**config.mk**
```make
export PLATFORM = asap7
export DESIGN_NAME = ltssm_timer_scheduler
export DESIGN_NICKNAME = d
export VERILOG_FILES = /design/src/rtl/ltssm_timer_scheduler.sv
export SDC_FILE = /design/constraint.sdc
export NUM_CORES = 1
export LEC_CHECK = 0
export ABC_AREA = 1
export BUFFER_PORTS_ARGS = -buffer_cell BUFx4_ASAP7_75t_R
export CORE_ASPECT_RATIO = 1.1
export CORE_UTILIZATION = 30
export CORNER = BC
export DETAILED_ROUTE_END_ITERATION = 7
export GPL_TIMING_DRIVEN = 0
export PLACE_DENSITY_LB_ADDON = 0.3
export SYNTH_ARGS = -nofsm -noshare
export SYNTH_HDL_FRONTEND = slang
export SYNTH_SLANG_ARGS = --single-unit
```
**constraint.sdc**
```tcl
# times in ps, capacitances in fF
create_clock -name clk -period 271 [get_ports clk]
set_input_delay 27.1 -clock clk [delete_from_list [all_inputs] [get_ports clk]]
set_output_delay 27.1 -clock clk [all_outputs]
set_load 5 [all_outputs]
```
**src/rtl/ltssm_timer_scheduler.sv**
```systemverilog
// Single shared LTSSM timeout counter, arbitrated round-robin between the RX and TX masters.
// Each master sees only its own timeout flag; a losing or blocked request is parked as pending.
module ltssm_timer_scheduler #(
  parameter int TICKS_PER_US = 250,
  parameter int US_W         = 16
) (
  input  logic            clk,
  input  logic            reset,
  input  logic            rxStartTimer,
  input  logic            rxEnableTimer,
  input  logic [2:0]      rxTimeToWait,
  input  logic            txStartTimer,
  input  logic            txEnableTimer,
  input  logic [2:0]      txTimeToWait,
  output logic            rxTimeOut,
  output logic            txTimeOut,
  output logic            busy,
  output logic            owner,
  output logic [US_W-1:0] elapsedUs
);

  localparam int PRE_W = (TICKS_PER_US > 1) ? $clog2(TICKS_PER_US) : 1;

  typedef enum logic [1:0] {IDLE, RUN, EXPIRED} state_t;

  state_t            state, stateNext;
  logic [PRE_W-1:0]  preCnt, preCntNext;
  logic [US_W-1:0]   elapsedNext;
  logic [US_W-1:0]   limit, limitNext;
  logic              ownerNext;
  logic              lastGrant, lastGrantNext;
  logic              pendingRx, pendingRxNext;
  logic              pendingTx, pendingTxNext;

  logic              rxReq, txReq, rxCand, txCand;
  logic              grantRx, grantTx;
  logic              ownerEn, ownerReq;
  logic [2:0]        ownerCode;
  logic              busyNow;

  function automatic logic [US_W-1:0] decodeWait(input logic [2:0] code);
    case (code)
      3'd1:    return US_W'(12000);
      3'd2:    return US_W'(24000);
      3'd3:    return US_W'(48000);
      3'd4:    return US_W'(2000);
      3'd5:    return US_W'(8000);
      3'd6:    return US_W'(1000);
      default: return '0;
    endcase
  endfunction

  assign rxReq     = rxStartTimer & rxEnableTimer;
  assign txReq     = txStartTimer & txEnableTimer;
  assign rxCand    = rxEnableTimer & (rxStartTimer | pendingRx);
  assign txCand    = txEnableTimer & (txStartTimer | pendingTx);
  assign ownerEn   = owner ? txEnableTimer : rxEnableTimer;
  assign ownerReq  = owner ? txReq : rxReq;
  assign ownerCode = owner ? txTimeToWait : rxTimeToWait;
  assign busyNow   = (state != IDLE);

  always_ff @(posedge clk or posedge reset) begin
    if (reset) begin
      state     <= IDLE;
      preCnt    <= '0;
      elapsedUs <= '0;
      limit     <= '0;
      owner     <= 1'b0;
      lastGrant <= 1'b1;
      pendingRx <= 1'b0;
      pendingTx <= 1'b0;
    end else begin
      state     <= stateNext;
      preCnt    <= preCntNext;
      elapsedUs <= elapsedNext;
      limit     <= limitNext;
      owner     <= ownerNext;
      lastGrant <= lastGrantNext;
      pendingRx <= pendingRxNext;
      pendingTx <= pendingTxNext;
    end
  end

  always_comb begin
    stateNext     = state;
    preCntNext    = preCnt;
    elapsedNext   = elapsedUs;
    limitNext     = limit;
    ownerNext     = owner;
    lastGrantNext = lastGrant;
    grantRx       = 1'b0;
    grantTx       = 1'b0;
    case (state)
      IDLE: begin
        // On a tie, lastGrant=TX means RX goes next
        grantRx = rxCand & (~txCand | lastGrant);
        grantTx = txCand & (~rxCand | ~lastGrant);
        if (grantRx | grantTx) begin
          stateNext     = RUN;
          ownerNext     = grantTx;
          lastGrantNext = grantTx;
          limitNext     = decodeWait(grantTx ? txTimeToWait : rxTimeToWait);
          preCntNext    = '0;
          elapsedNext   = '0;
        end
      end
      RUN, EXPIRED: begin
        if (!ownerEn) begin
          stateNext = IDLE;
        end else if (ownerReq) begin
          stateNext   = RUN;
          limitNext   = decodeWait(ownerCode);
          preCntNext  = '0;
          elapsedNext = '0;
        end else if (state == RUN) begin
          // Limit compare happens before the count advances, so counters freeze on expiry
          if (elapsedUs == limit) begin
            stateNext = EXPIRED;
          end else if (preCnt == PRE_W'(TICKS_PER_US - 1)) begin
            preCntNext  = '0;
            elapsedNext = elapsedUs + 1'b1;
          end else begin
            preCntNext = preCnt + 1'b1;
          end
        end
      end
      default: stateNext = IDLE;
    endcase
    // A request that is not the owner's restart and not granted now is parked until enable drops
    pendingRxNext = rxEnableTimer & ~grantRx & (pendingRx | (rxReq & ~(busyNow & ~owner)));
    pendingTxNext = txEnableTimer & ~grantTx & (pendingTx | (txReq & ~(busyNow & owner)));
  end

  always_comb begin
    busy      = busyNow;
    rxTimeOut = (state == EXPIRED) & ~owner;
    txTimeOut = (state == EXPIRED) & owner;
  end

endmodule

```
==> impl_results.md, run 1 <==
* Hold WC Path Type: in2async
* Actual slew at the worst max-slew pin at 67.9 ps
* Ys Warns at 1
* Buf/Inv on CP at 4
* CTS tree: built
* Yosys top cell by area: DFFASRHQNx1
* Delay of the slowest critical-path stage at 58 ps
* Root Buffer: BUFx4
* Final setup fails at 0
* # DRC at 0
* Crit path max-delay family: buffers and inverters
* Crit. End Element: flip-flop
* Most common cell on crit path: OAI21x1
* Sequence of cells on the critical path: INVx2 -> NOR2x1 -> NOR2x1 -> INVx2 -> OAI21x1 -> BUFx6f -> OAI21x1 -> BUFx2 -> AOI21x1 -> OAI21x1 -> OAI21x1
* Highest Signal Layer: M5
* Layout Cells excl Fill at 618
* Total GRT Usage at 5.43%
* Share of cells above drive strength 1 at 28.7%
* Site row count at 51
* Period utilization at 95.0%
* RR Endpoint: limit[6]$_DFFE_PP0P_
* Post-synth cell types at 30
* Setup crit start kind: flip-flop
* CP required at 301 ps
* Pwr dens at 25100 nW/um2
* Max Cap Violations at 0
* CP max stage cell: DFFASRHQNx1
* RSZ-0062 raised after global routing: false
* Antenna Cells at 0
* Finished Cell Area at 63.9 um2
* Layout area overhead at 18.4%
* Synth top area share at 30.2%
* Most common cell after layout, fill and taps aside: NAND2x1
* Reg2Reg Depth at 11
* Avg Synthesized Cell Area at 0.126 um2
* Commonest non-fill, non-tap cells in the layout: NAND2x1, NOR2x1, INVx1
* Post-synthesis simple-gate area fraction at 33.3%
* DP Area at 62.0 um2
* Slew Limit Fails at 0
* Initial DRC count at 39
* Slew HR at 78.8%
* Largest family of logic cells by synthesized area: simple AND/OR/NAND/NOR gates
* M3 WL at 546 um
* Cell area after synthesis at 54.0 um2
* Leakage Power at 34.8 nW
* Clock Latency Late Sink at 45 ps
* Initial Util at 30.8%
* R2r setup slk at 13 ps
* Sequential element share of the synthesized area at 30.2%
* # fillers at 884
* IO buf count at 31
* Setup CP Type: reg2reg
* Post-CTS sizing at 0
* Placed cells at 602
* Routability-driven placement congestion ratio at 0.539
* Vias at 3636
* Vias per cell at 5.88
* Routed wire per std cell at 1.64 um
* Clock transition at path regs at 21 ps
* Clock sink count at 43
* Setup TNS at 0 ps
* CP arrival at 288 ps
* GRT overflow at 0
* Compound-Gate Fraction of Synth Area at 20.2%
* Post-Syn Instances at 427
* Final total power at 1.61 mW
* Clk buf depth at 2
* Reg-to-reg startpoint: state[1]$_DFFE_PP0P_
* Clock skew at 3.14 ps
* M4 WL at 50 um
* Final hold viol count at 0
* Adder-Cell Fraction of Synth Area at 0%
* Max Clk Rate at 3880 MHz
* CTS Buf Count at 5
* Crit path time final at 258 ps
* WL M2 at 387 um
* XOR/XNOR Fraction of Synth Area at 9.50%
* Largest cells by area after synthesis: DFFASRHQNx1, NAND2x1, OAI21x1, NOR2x1, XOR2x2
* Post-synthesis sequential element count at 43
* Vias in the first global route at 3534
* Top-level I/O count at 32
* Nets at 527
* CP max FO at 10
* DIE WIDTH at 14.8 um
* HPWL after DPL at 787 um
* First drt pass iteration count at 3
* Core area at 175 um2
* Outcome: completed
* Detailed Route WL at 1010 um
* Peak VDD IR at 4.29 mV
* First-pass GRT wire length at 1660 um
* Routed Antenna Nets at 0
* DIE AREA at 238 um2
* Pin count of the biggest net entering global routing at 44
* H-tree Lvls at 2
* Die Span Y at 16.1 um
-- cell usage after synthesis, drive strengths merged --
cell type  instances
OAI21             41
OR4                2
NAND3              6
BUF               11
XNOR2             10
NOR2              52
AOI211             1
XOR2              22
AND4               2
AND3              13
OA21              11
TIEHI              1
AO21              23
AOI22              4
AND2              15
AOI21             18
OR2                6
NOR3               3
OR3                1
INV               54
NAND2             86
OA211              1
DFFASRHQN         43
OR5                1
-- sequential cells by signal (all words and copies together), names as in the netlist --
register	cells
limit	13
pendingRx	1
state	2
lastGrant	1
preCnt	8
pendingTx	1
owner	1
elapsedUs	16
-- routing by layer --
metal | GRT usage, % | vias up
M7 | 0 | -
M6 | 0 | 0
M5 | 1.35 | 0
M4 | 1.60 | 28
M3 | 11.8 | 108
M2 | 11.4 | 2014
M1 | - | 1486
-- cells by family (layout without fill, tap and decap cells) --
logic type                count (synthesis)  in the layout
AOI/OAI and AO/OA                        99             99
xor gates and xnor gates                 32             32
DFF                                      43             43
other                                     1             43
buffers and inverters                    65            112
and+or+nand+nor                         187            187
-- worst max-delay path by stage --
stage,startpoint,to,cells after the start
floorplan,state[1]$_DFFE_PP0P_,elapsedUs[0]$_DFFE_PP0P_,9
global placement,state[1]$_DFFE_PP0P_,elapsedUs[3]$_DFFE_PP0P_,11
detailed placement,state[1]$_DFFE_PP0P_,elapsedUs[4]$_DFFE_PP0P_,11
CTS,state[1]$_DFFE_PP0P_,elapsedUs[4]$_DFFE_PP0P_,11
global route,state[1]$_DFFE_PP0P_,elapsedUs[14]$_DFFE_PP0P_,11
finish,state[1]$_DFFE_PP0P_,limit[6]$_DFFE_PP0P_,11
-- stage by stage --
| stage | hold slack [ps] | util [%] | setup WS (ps) |
|---|---|---|---|
| floorplan | 39.0 | - | 20.2 |
| CTS | 20.1 | 35.8 | 4.78 |
| global route | 6.33 | 36.4 | 0.896 |
| global placement | 40.7 | 35.3 | 11.8 |
| detailed placement | 40.6 | 35.3 | 9.34 |
| finish | 7.25 | 36.4 | 13.4 |
-- power breakdown --
part	total, mW	switching (mW)	internal, mW
clock network	0.164	0.0897	0.0739
logic	1.10	0.655	0.449
registers	0.338	0.0693	0.268
-- worst reg2reg max path, stage by stage, from the launching register on --
cell	delay, ps
DFFASRHQNx1	58
INVx2	14
NOR2x1	13
NOR2x1	18
INVx2	13
OAI21x1	12
BUFx6f	21
OAI21x1	22
BUFx2	36
AOI21x1	18
OAI21x1	12
OAI21x1	7
-- what timing repair did --
| item | CTS | global route |
|---|---|---|
| endpoints found under the hold margin | 0 | 4 |
| hold buffers | 0 | 1 |
| endpoints found under the setup margin | 0 | 6 |
| setup buffers | 0 | 5 |
-- layout make-up --
type                       count  area [um2]  share of cell area, %
multi-input combinational    318        34.0                   53.2
buffer                        11        1.15                   1.80
clock buffer                   6       0.744                   1.16
tap                          102        2.97                   4.65
sequential                    43        16.3                   25.5
clock inverter                 2       0.175                  0.274
timing repair buffer          39        4.20                   6.57
inverter                      54        2.51                   3.92
tie                           43        1.88                   2.94
No activity file was read; power rests on OpenSTA's default activity.
==> run 2: changes to the inputs <==
CORE_UTILIZATION = 45   (was 30)
TNS_END_PERCENT = 1   (was default)
clock period = 330 ps   (was 271 ps; I/O delays follow)
==> run 2 against run 1 <==
- flip-flop and latch count did not move
- via count grew 1.5%
- sequential power shrank 18%
- worst hold slack got worse by 4.6 ps
- clock skew decreased by 0.20 ps
- first-iteration DRC count is 79% higher
- non-clock buffer count fell by 6
- clock power down 15%
- register-to-register slack improved by 52 ps
==> impl_results.md, run 2 (synthesis gave the netlist of run 1 again) <==
* Routed wire per std cell at 1.61 um (was 1.64 um)
* Setup TNS at 0 ps (unchanged)
* Slew Limit Fails at 0 (unchanged)
* H-tree Lvls at 2 (unchanged)
* Pwr dens at 20600 nW/um2 (was 25100 nW/um2)
* Most common cell after layout, fill and taps aside: NAND2x1 (unchanged)
* Nets at 521 (was 527)
* Sw Share at 50.6% (was 50.7%)
* Psw at 655 uW (was 814 uW)
* Clock sink count at 43 (unchanged)
* Routability-driven placement congestion ratio at 0.538 (was 0.539)
* CTS Buf Count at 5 (unchanged)
* DIE AREA at 168 um2 (was 238 um2)
* Util after Layout at 53.6% (was 36.4%)
* Detailed Route WL at 956 um (was 1010 um)
* Sequential group share of total power at 21.3% (was 21.0%)
* Peak VDD IR at 9.29 mV (was 4.29 mV)
* Root Buffer: BUFx4 (unchanged)
* Clock Latency Late Sink at 44 ps (was 45 ps)
* Clock power frac at 10.8% (was 10.2%)
* Placed cells at 584 (was 602)
* Die Span Y at 13.5 um (was 16.1 um)
* Actual slew at the worst max-slew pin at 70.5 ps (was 67.9 ps)
* Setup CP Type: reg2reg (unchanged)
* Leakage Power at 34.3 nW (was 34.8 nW)
* GRT overflow at 0 (unchanged)
* Clk buf depth at 2 (unchanged)
* Number of flip-flops in the largest register at 16 (unchanged)
* Crit. End Element: flip-flop (unchanged)
* # DRC at 0 (unchanged)
* Int Power at 640 uW (was 792 uW)
* First-pass GRT wire length at 1610 um (was 1660 um)
* Slew HR at 78.0% (was 78.8%)
* Post-CTS setup buffers at 0 (unchanged)
* Vias in the first global route at 3587 (was 3534)
* Layout area overhead at 16.6% (was 18.4%)
* CTS tree: built (unchanged)
* Top-level I/O count at 32 (unchanged)
* Site row count at 42 (was 51)
* Final hold viol count at 0 (unchanged)
* Reg2Reg Depth at 11 (unchanged)
* Antenna Cells at 0 (unchanged)
* Clock skew at 2.94 ps (was 3.14 ps)
* HPWL after DPL at 743 um (was 787 um)
* Max Cap Violations at 0 (unchanged)
* Max Clk Rate at 3770 MHz (was 3880 MHz)
* Outcome: completed (unchanged)
* RSZ-0062 raised after global routing: false (unchanged)
* First drt pass iteration count at 4 (was 3)
* Pin count of the biggest net entering global routing at 44 (unchanged)
* Number of hold buffers added after CTS at 0 (unchanged)
* CP required at 361 ps (was 301 ps)
* CP arrival at 296 ps (was 288 ps)
* Share of cells above drive strength 1 at 27.8% (was 28.7%)
* Hold WC Path Type: in2async (unchanged)
* Final total power at 1.30 mW (was 1.61 mW)
* Clock transition at path regs at 20 ps (was 21 ps)
* Crit path time final at 265 ps (was 258 ps)
* Final setup fails at 0 (unchanged)
* Routed Antenna Nets at 0 (unchanged)
* Initial DRC count at 70 (was 39)
* Logic pwr share at 67.9% (was 68.8%)
* Core area at 118 um2 (was 175 um2)
* Period utilization at 80.3% (was 95.0%)
* Initial Util at 45.9% (was 30.8%)
* Total GRT Usage at 7.37% (was 5.43%)
* Layout Cells excl Fill at 594 (was 618)
* # fillers at 636 (was 884)
* Vias per cell at 6.21 (was 5.88)
* CP max FO at 10 (unchanged)
* Post-CTS sizing at 0 (unchanged)
* IO buf count at 31 (unchanged)
* Setup crit start kind: flip-flop (unchanged)
* DIE WIDTH at 12.4 um (was 14.8 um)
* Biggest regs: elapsedUs: 16 flops, limit: 13 flops, preCnt: 8 flops (unchanged)
* Vias at 3690 (was 3636)
* Commonest non-fill, non-tap cells in the layout: NAND2x1, NOR2x1, INVx1 (unchanged)
* Biggest register: elapsedUs (unchanged)
==> run 2: changes by cell type in the layout (fill, tap and decap cells not counted) <==
cell	before	now
BUFx3	6	1
BUFx2	8	7
INVx4	2	0
BUFx8	0	1
INVx3	0	1
==> run 2: area by class of cell <==
| type | instances | area, um2 | share of cell area [%] |
|---|---|---|---|
| multi-input cells | 318 | 34.0 | 54.0 |
| flip-flops and latches | 43 | 16.3 | 25.9 |
| repair buffers | 33 | 3.69 | 5.86 |
| inverters | 54 | 2.51 | 3.98 |
| well taps | 84 | 2.45 | 3.89 |
| tie cells | 43 | 1.88 | 2.99 |
| plain buffers | 11 | 1.15 | 1.83 |
| clock buffers | 7 | 0.919 | 1.46 |
| clock inverters | 1 | 0.0729 | 0.116 |
==> run 2: path summary, 6_finish.rpt <==
path / from / endpoint / slack [ps]
setup / recovery: state[1]$_DFFE_PP0P_ / elapsedUs[14]$_DFFE_PP0P_ / 65
min in group clk: rxTimeToWait[1] / limit[15]$_DFFE_PP0P_ / 29
max in group asynchronous: reset / elapsedUs[9]$_DFFE_PP0P_ / 262
hold reg to reg: limit[13]$_DFFE_PP0P_ / limit[13]$_DFFE_PP0P_ / 42
setup reg to reg: state[1]$_DFFE_PP0P_ / elapsedUs[14]$_DFFE_PP0P_ / 65
hold / removal: reset / pendingRx$_DFF_PP0_ / 3
==> run 2: stage by stage <==
step,setup slack [ps],area [um2],hold slack [ps]
4_1_cts,65.6,62.4,28.6
5_1_grt,53.5,63.0,1.81
2_1_floorplan,79.2,55.8,39.0
6_report,65.0,63.0,2.63
3_5_place_dp,68.5,61.5,42.0
3_3_place_gp,70.5,61.5,40.4
==> run 2: layer usage <==
| layer | vias to the layer above | track usage (%) | wire, um |
|---|---|---|---|
| M7 | - | 0 | 0 |
| M6 | 0 | 0 | 0 |
| M5 | 0 | 1.76 | 21 |
| M4 | 31 | 1.64 | 51 |
| M3 | 138 | 16.5 | 524 |
| M2 | 2047 | 15.7 | 359 |
| M1 | 1474 | - | - |
==> run 2: power by group through the flow <==
stage          Clock, mW  Sequential [mW]  Combinational, mW
3_5_place_dp           0            0.283              0.879
3_3_place_gp           0            0.282              0.873
6_report           0.140            0.276              0.880
4_1_cts            0.143            0.278              0.881
2_1_floorplan          0            0.275              0.784
5_1_grt            0.148            0.281              0.918
==> run 2: worst max-delay path, cell delays in order, from the launching register on <==
cell and delay [ps]:
DFFASRHQNx1 57, INVx2 12, NOR2x1 13, NOR2x1 17
INVx2 14, OAI21x1 15, INVx2 11, AOI21x1 28
NAND2x2 36, BUFx12f 24, NAND2x2 8, NAND2x2 9
==> run 3: changes to the inputs <==
clock period = 257 ps   (was 330 ps; I/O delays follow)
==> run 3 against run 2 <==
- clock skew grew 0.25 ps
- register-to-register slack got worse by 57 ps
- maximum frequency up 6.6%
- sequential share of layout area decreased by 0.10 points
- largest power group unchanged
- first-iteration DRC count is 19% higher
- wire length grew 1.0%
- power rose by 30%
==> impl_results.md, run 3 (synthesis gave the netlist of run 1 again) <==
* Share of cells above drive strength 1 at 28.1% (was 27.8%)
* Clock sink count at 43 (unchanged)
* Final setup fails at 0 (unchanged)
* Leakage Power at 34.6 nW (was 34.3 nW)
* Peak VDD IR at 12.0 mV (was 9.29 mV)
* Most common cell after layout, fill and taps aside: NAND2x1 (unchanged)
* Routed wire per std cell at 1.62 um (was 1.61 um)
* GRT overflow at 0 (unchanged)
* HPWL after DPL at 743 um (unchanged)
* Setup crit start kind: flip-flop (unchanged)
* DIE AREA at 168 um2 (unchanged)
* R2r setup slk at 8 ps (was 65 ps)
* Hold Worst Slack at 6.56 ps (was 2.63 ps)
* Top-level I/O count at 32 (unchanged)
* Die Span Y at 13.5 um (unchanged)
* Actual slew at the worst max-slew pin at 71.0 ps (was 70.5 ps)
* Buf/Inv on CP at 4 (unchanged)
* CTS Buf Count at 5 (unchanged)
* Root Buffer: BUFx4 (unchanged)
* Number of flip-flops in the largest register at 16 (unchanged)
* Clk buf depth at 2 (unchanged)
* Highest Signal Layer: M5 (unchanged)
* Pwr dens at 26600 nW/um2 (was 20600 nW/um2)
* Antenna Cells at 0 (unchanged)
* H-tree Lvls at 2 (unchanged)
* Sequence of cells on the critical path: INVx2 -> NOR2x1 -> NOR2x1 -> INVx2 -> OAI21x1 -> BUFx6f -> OAI21x1 -> NOR2x2 -> BUFx6f -> NAND2x1 -> NAND2x2 (was INVx2 -> NOR2x1 -> NOR2x1 -> INVx2 -> OAI21x1 -> INVx2 -> AOI21x1 -> NAND2x2 -> BUFx12f -> NAND2x2 -> NAND2x2)
* Vias in the first global route at 3591 (was 3587)
* Routability-driven placement congestion ratio at 0.538 (unchanged)
* Crit path time final at 249 ps (was 265 ps)
* Finished Cell Area at 63.2 um2 (was 63.0 um2)
* # DRC at 0 (unchanged)
* Outcome: completed (unchanged)
* Final hold viol count at 0 (unchanged)
* Setup TNS at 0 ps (unchanged)
* Vias per cell at 6.33 (was 6.21)
* Routed Antenna Nets at 0 (unchanged)
* CP required at 298 ps (was 361 ps)
* DP Area at 61.5 um2 (unchanged)
* Crit path max-delay family: simple AND/OR/NAND/NOR gates (unchanged)
* Layout area overhead at 17.1% (was 16.6%)
* Clock skew at 3.19 ps (was 2.94 ps)
* CP max FO at 10 (unchanged)
* Period utilization at 96.7% (was 80.3%)
* First-pass GRT wire length at 1620 um (was 1610 um)
* Vias at 3770 (was 3690)
* Pin count of the biggest net entering global routing at 44 (unchanged)
* Hold WC Path Type: in2async (unchanged)
* Max Clk Rate at 4020 MHz (was 3770 MHz)
* IO buf count at 31 (unchanged)
* Site row count at 42 (unchanged)
* First drt pass iteration count at 2 (was 4)
* Util after Layout at 53.8% (was 53.6%)
* Biggest regs: elapsedUs: 16 flops, limit: 13 flops, preCnt: 8 flops (unchanged)
* Initial DRC count at 83 (was 70)
* Detailed Route WL at 966 um (was 956 um)
* Slew Limit Fails at 0 (unchanged)
* M3 WL at 529 um (was 524 um)
* Total GRT Usage at 7.40% (was 7.37%)
* RSZ-0062 raised after global routing: true (was false)
* Clock transition at path regs at 20 ps (about the same)
* CP max stage cell: DFFASRHQNx1 (unchanged)
* Commonest non-fill, non-tap cells in the layout: NAND2x1, NOR2x1, INVx1 (unchanged)
* Seq. cell area at 16.3 um2 (unchanged)
* CP arrival at 289 ps (was 296 ps)
* WL M2 at 360 um (was 359 um)
* Setup CP Type: reg2reg (unchanged)
* DIE WIDTH at 12.4 um (unchanged)
* Max Cap Violations at 0 (unchanged)
* Crit. End Element: flip-flop (unchanged)
* Clock Latency Late Sink at 44 ps (about the same)
* Delay of the slowest critical-path stage at 57 ps (about the same)
* Initial Util at 45.9% (unchanged)
* CTS tree: built (unchanged)
* # fillers at 639 (was 636)
* M4 WL at 55 um (was 51 um)
* Biggest register: elapsedUs (unchanged)
* Slew HR at 77.8% (was 78.0%)
* Nets at 523 (was 521)
* Multi-input logic area at 34.0 um2 (unchanged)
* Core area at 118 um2 (unchanged)
[run 3: cell count changes in the layout (fill, tap and decap cells not counted)]
cell,before,now
BUFx6f,2,3
BUFx3,1,3
BUFx2,7,6
[run 3: area by class of cell]
class / instances / share of cell area, %
Buffer: 11 / 1.87
Clock buffer: 7 / 1.45
Clock inverter: 1 / 0.115
Inverter: 54 / 3.97
Multi-Input combinational cell: 318 / 53.8
Sequential cell: 43 / 25.8
Tap cell: 84 / 3.87
Tie cell: 43 / 2.98
Timing Repair Buffer: 35 / 6.18
[run 3: stage by stage]
stage / power, mW / worst slack, ps / instances
after floorplan: 1.36 / 6.16 / 469
after global placement: 1.48 / -2.47 / 584
after detailed placement: 1.49 / -4.47 / 584
after CTS: 1.69 / 2.05 / 593
after global routing: 1.75 / -1.85 / 596
final: 1.68 / 8.37 / 596
[run 3: worst reg2reg max path: cells and delay by family, from the launching register on]
kind / cells / stage delay (ps)
AOI/OAI and AO/OA: 2 / 46
buffers and inverters: 4 / 69
DFF: 1 / 57
and+or+nand+nor: 5 / 73
[run 3: report_power, final]
part / internal, mW / switching (mW)
registers: 0.283 / 0.0714
logic: 0.460 / 0.687
clock network: 0.0924 / 0.0872
total: 0.835 / 0.846
[run 3: worst paths after layout]
| check | cells past startpoint | startpoint | endpoint |
|---|---|---|---|
| min in group clk | 5 | rxTimeToWait[1] | limit[15]$_DFFE_PP0P_ |
| max reg2reg | 11 | state[1]$_DFFE_PP0P_ | elapsedUs[0]$_DFFE_PP0P_ |
| min reg2reg | 1 | limit[13]$_DFFE_PP0P_ | limit[13]$_DFFE_PP0P_ |
| max | 11 | state[1]$_DFFE_PP0P_ | elapsedUs[0]$_DFFE_PP0P_ |
| max in group asynchronous | 5 | reset | elapsedUs[9]$_DFFE_PP0P_ |
| min | 3 | reset | pendingRx$_DFF_PP0_ |
[run 3: repair_timing]
| action | 4_1_cts | 5_1_grt |
|---|---|---|
| endpoints found under the hold margin | 0 | 5 |
| setup buffers | 1 | 0 |
| gates cloned | 0 | 0 |
| gates resized for setup | 0 | 2 |
| setup endpoints to repair | 6 | 15 |
| hold buffers | 0 | 1 |
| pin swaps | 1 | 2 |
[run 3: metal layers]
layer	vias to the layer above	GRT usage [%]
M6	0	0
M4	31	1.64
M1	1478	-
M2	2105	15.7
M7	-	0
M5	0	1.76
M3	156	16.5
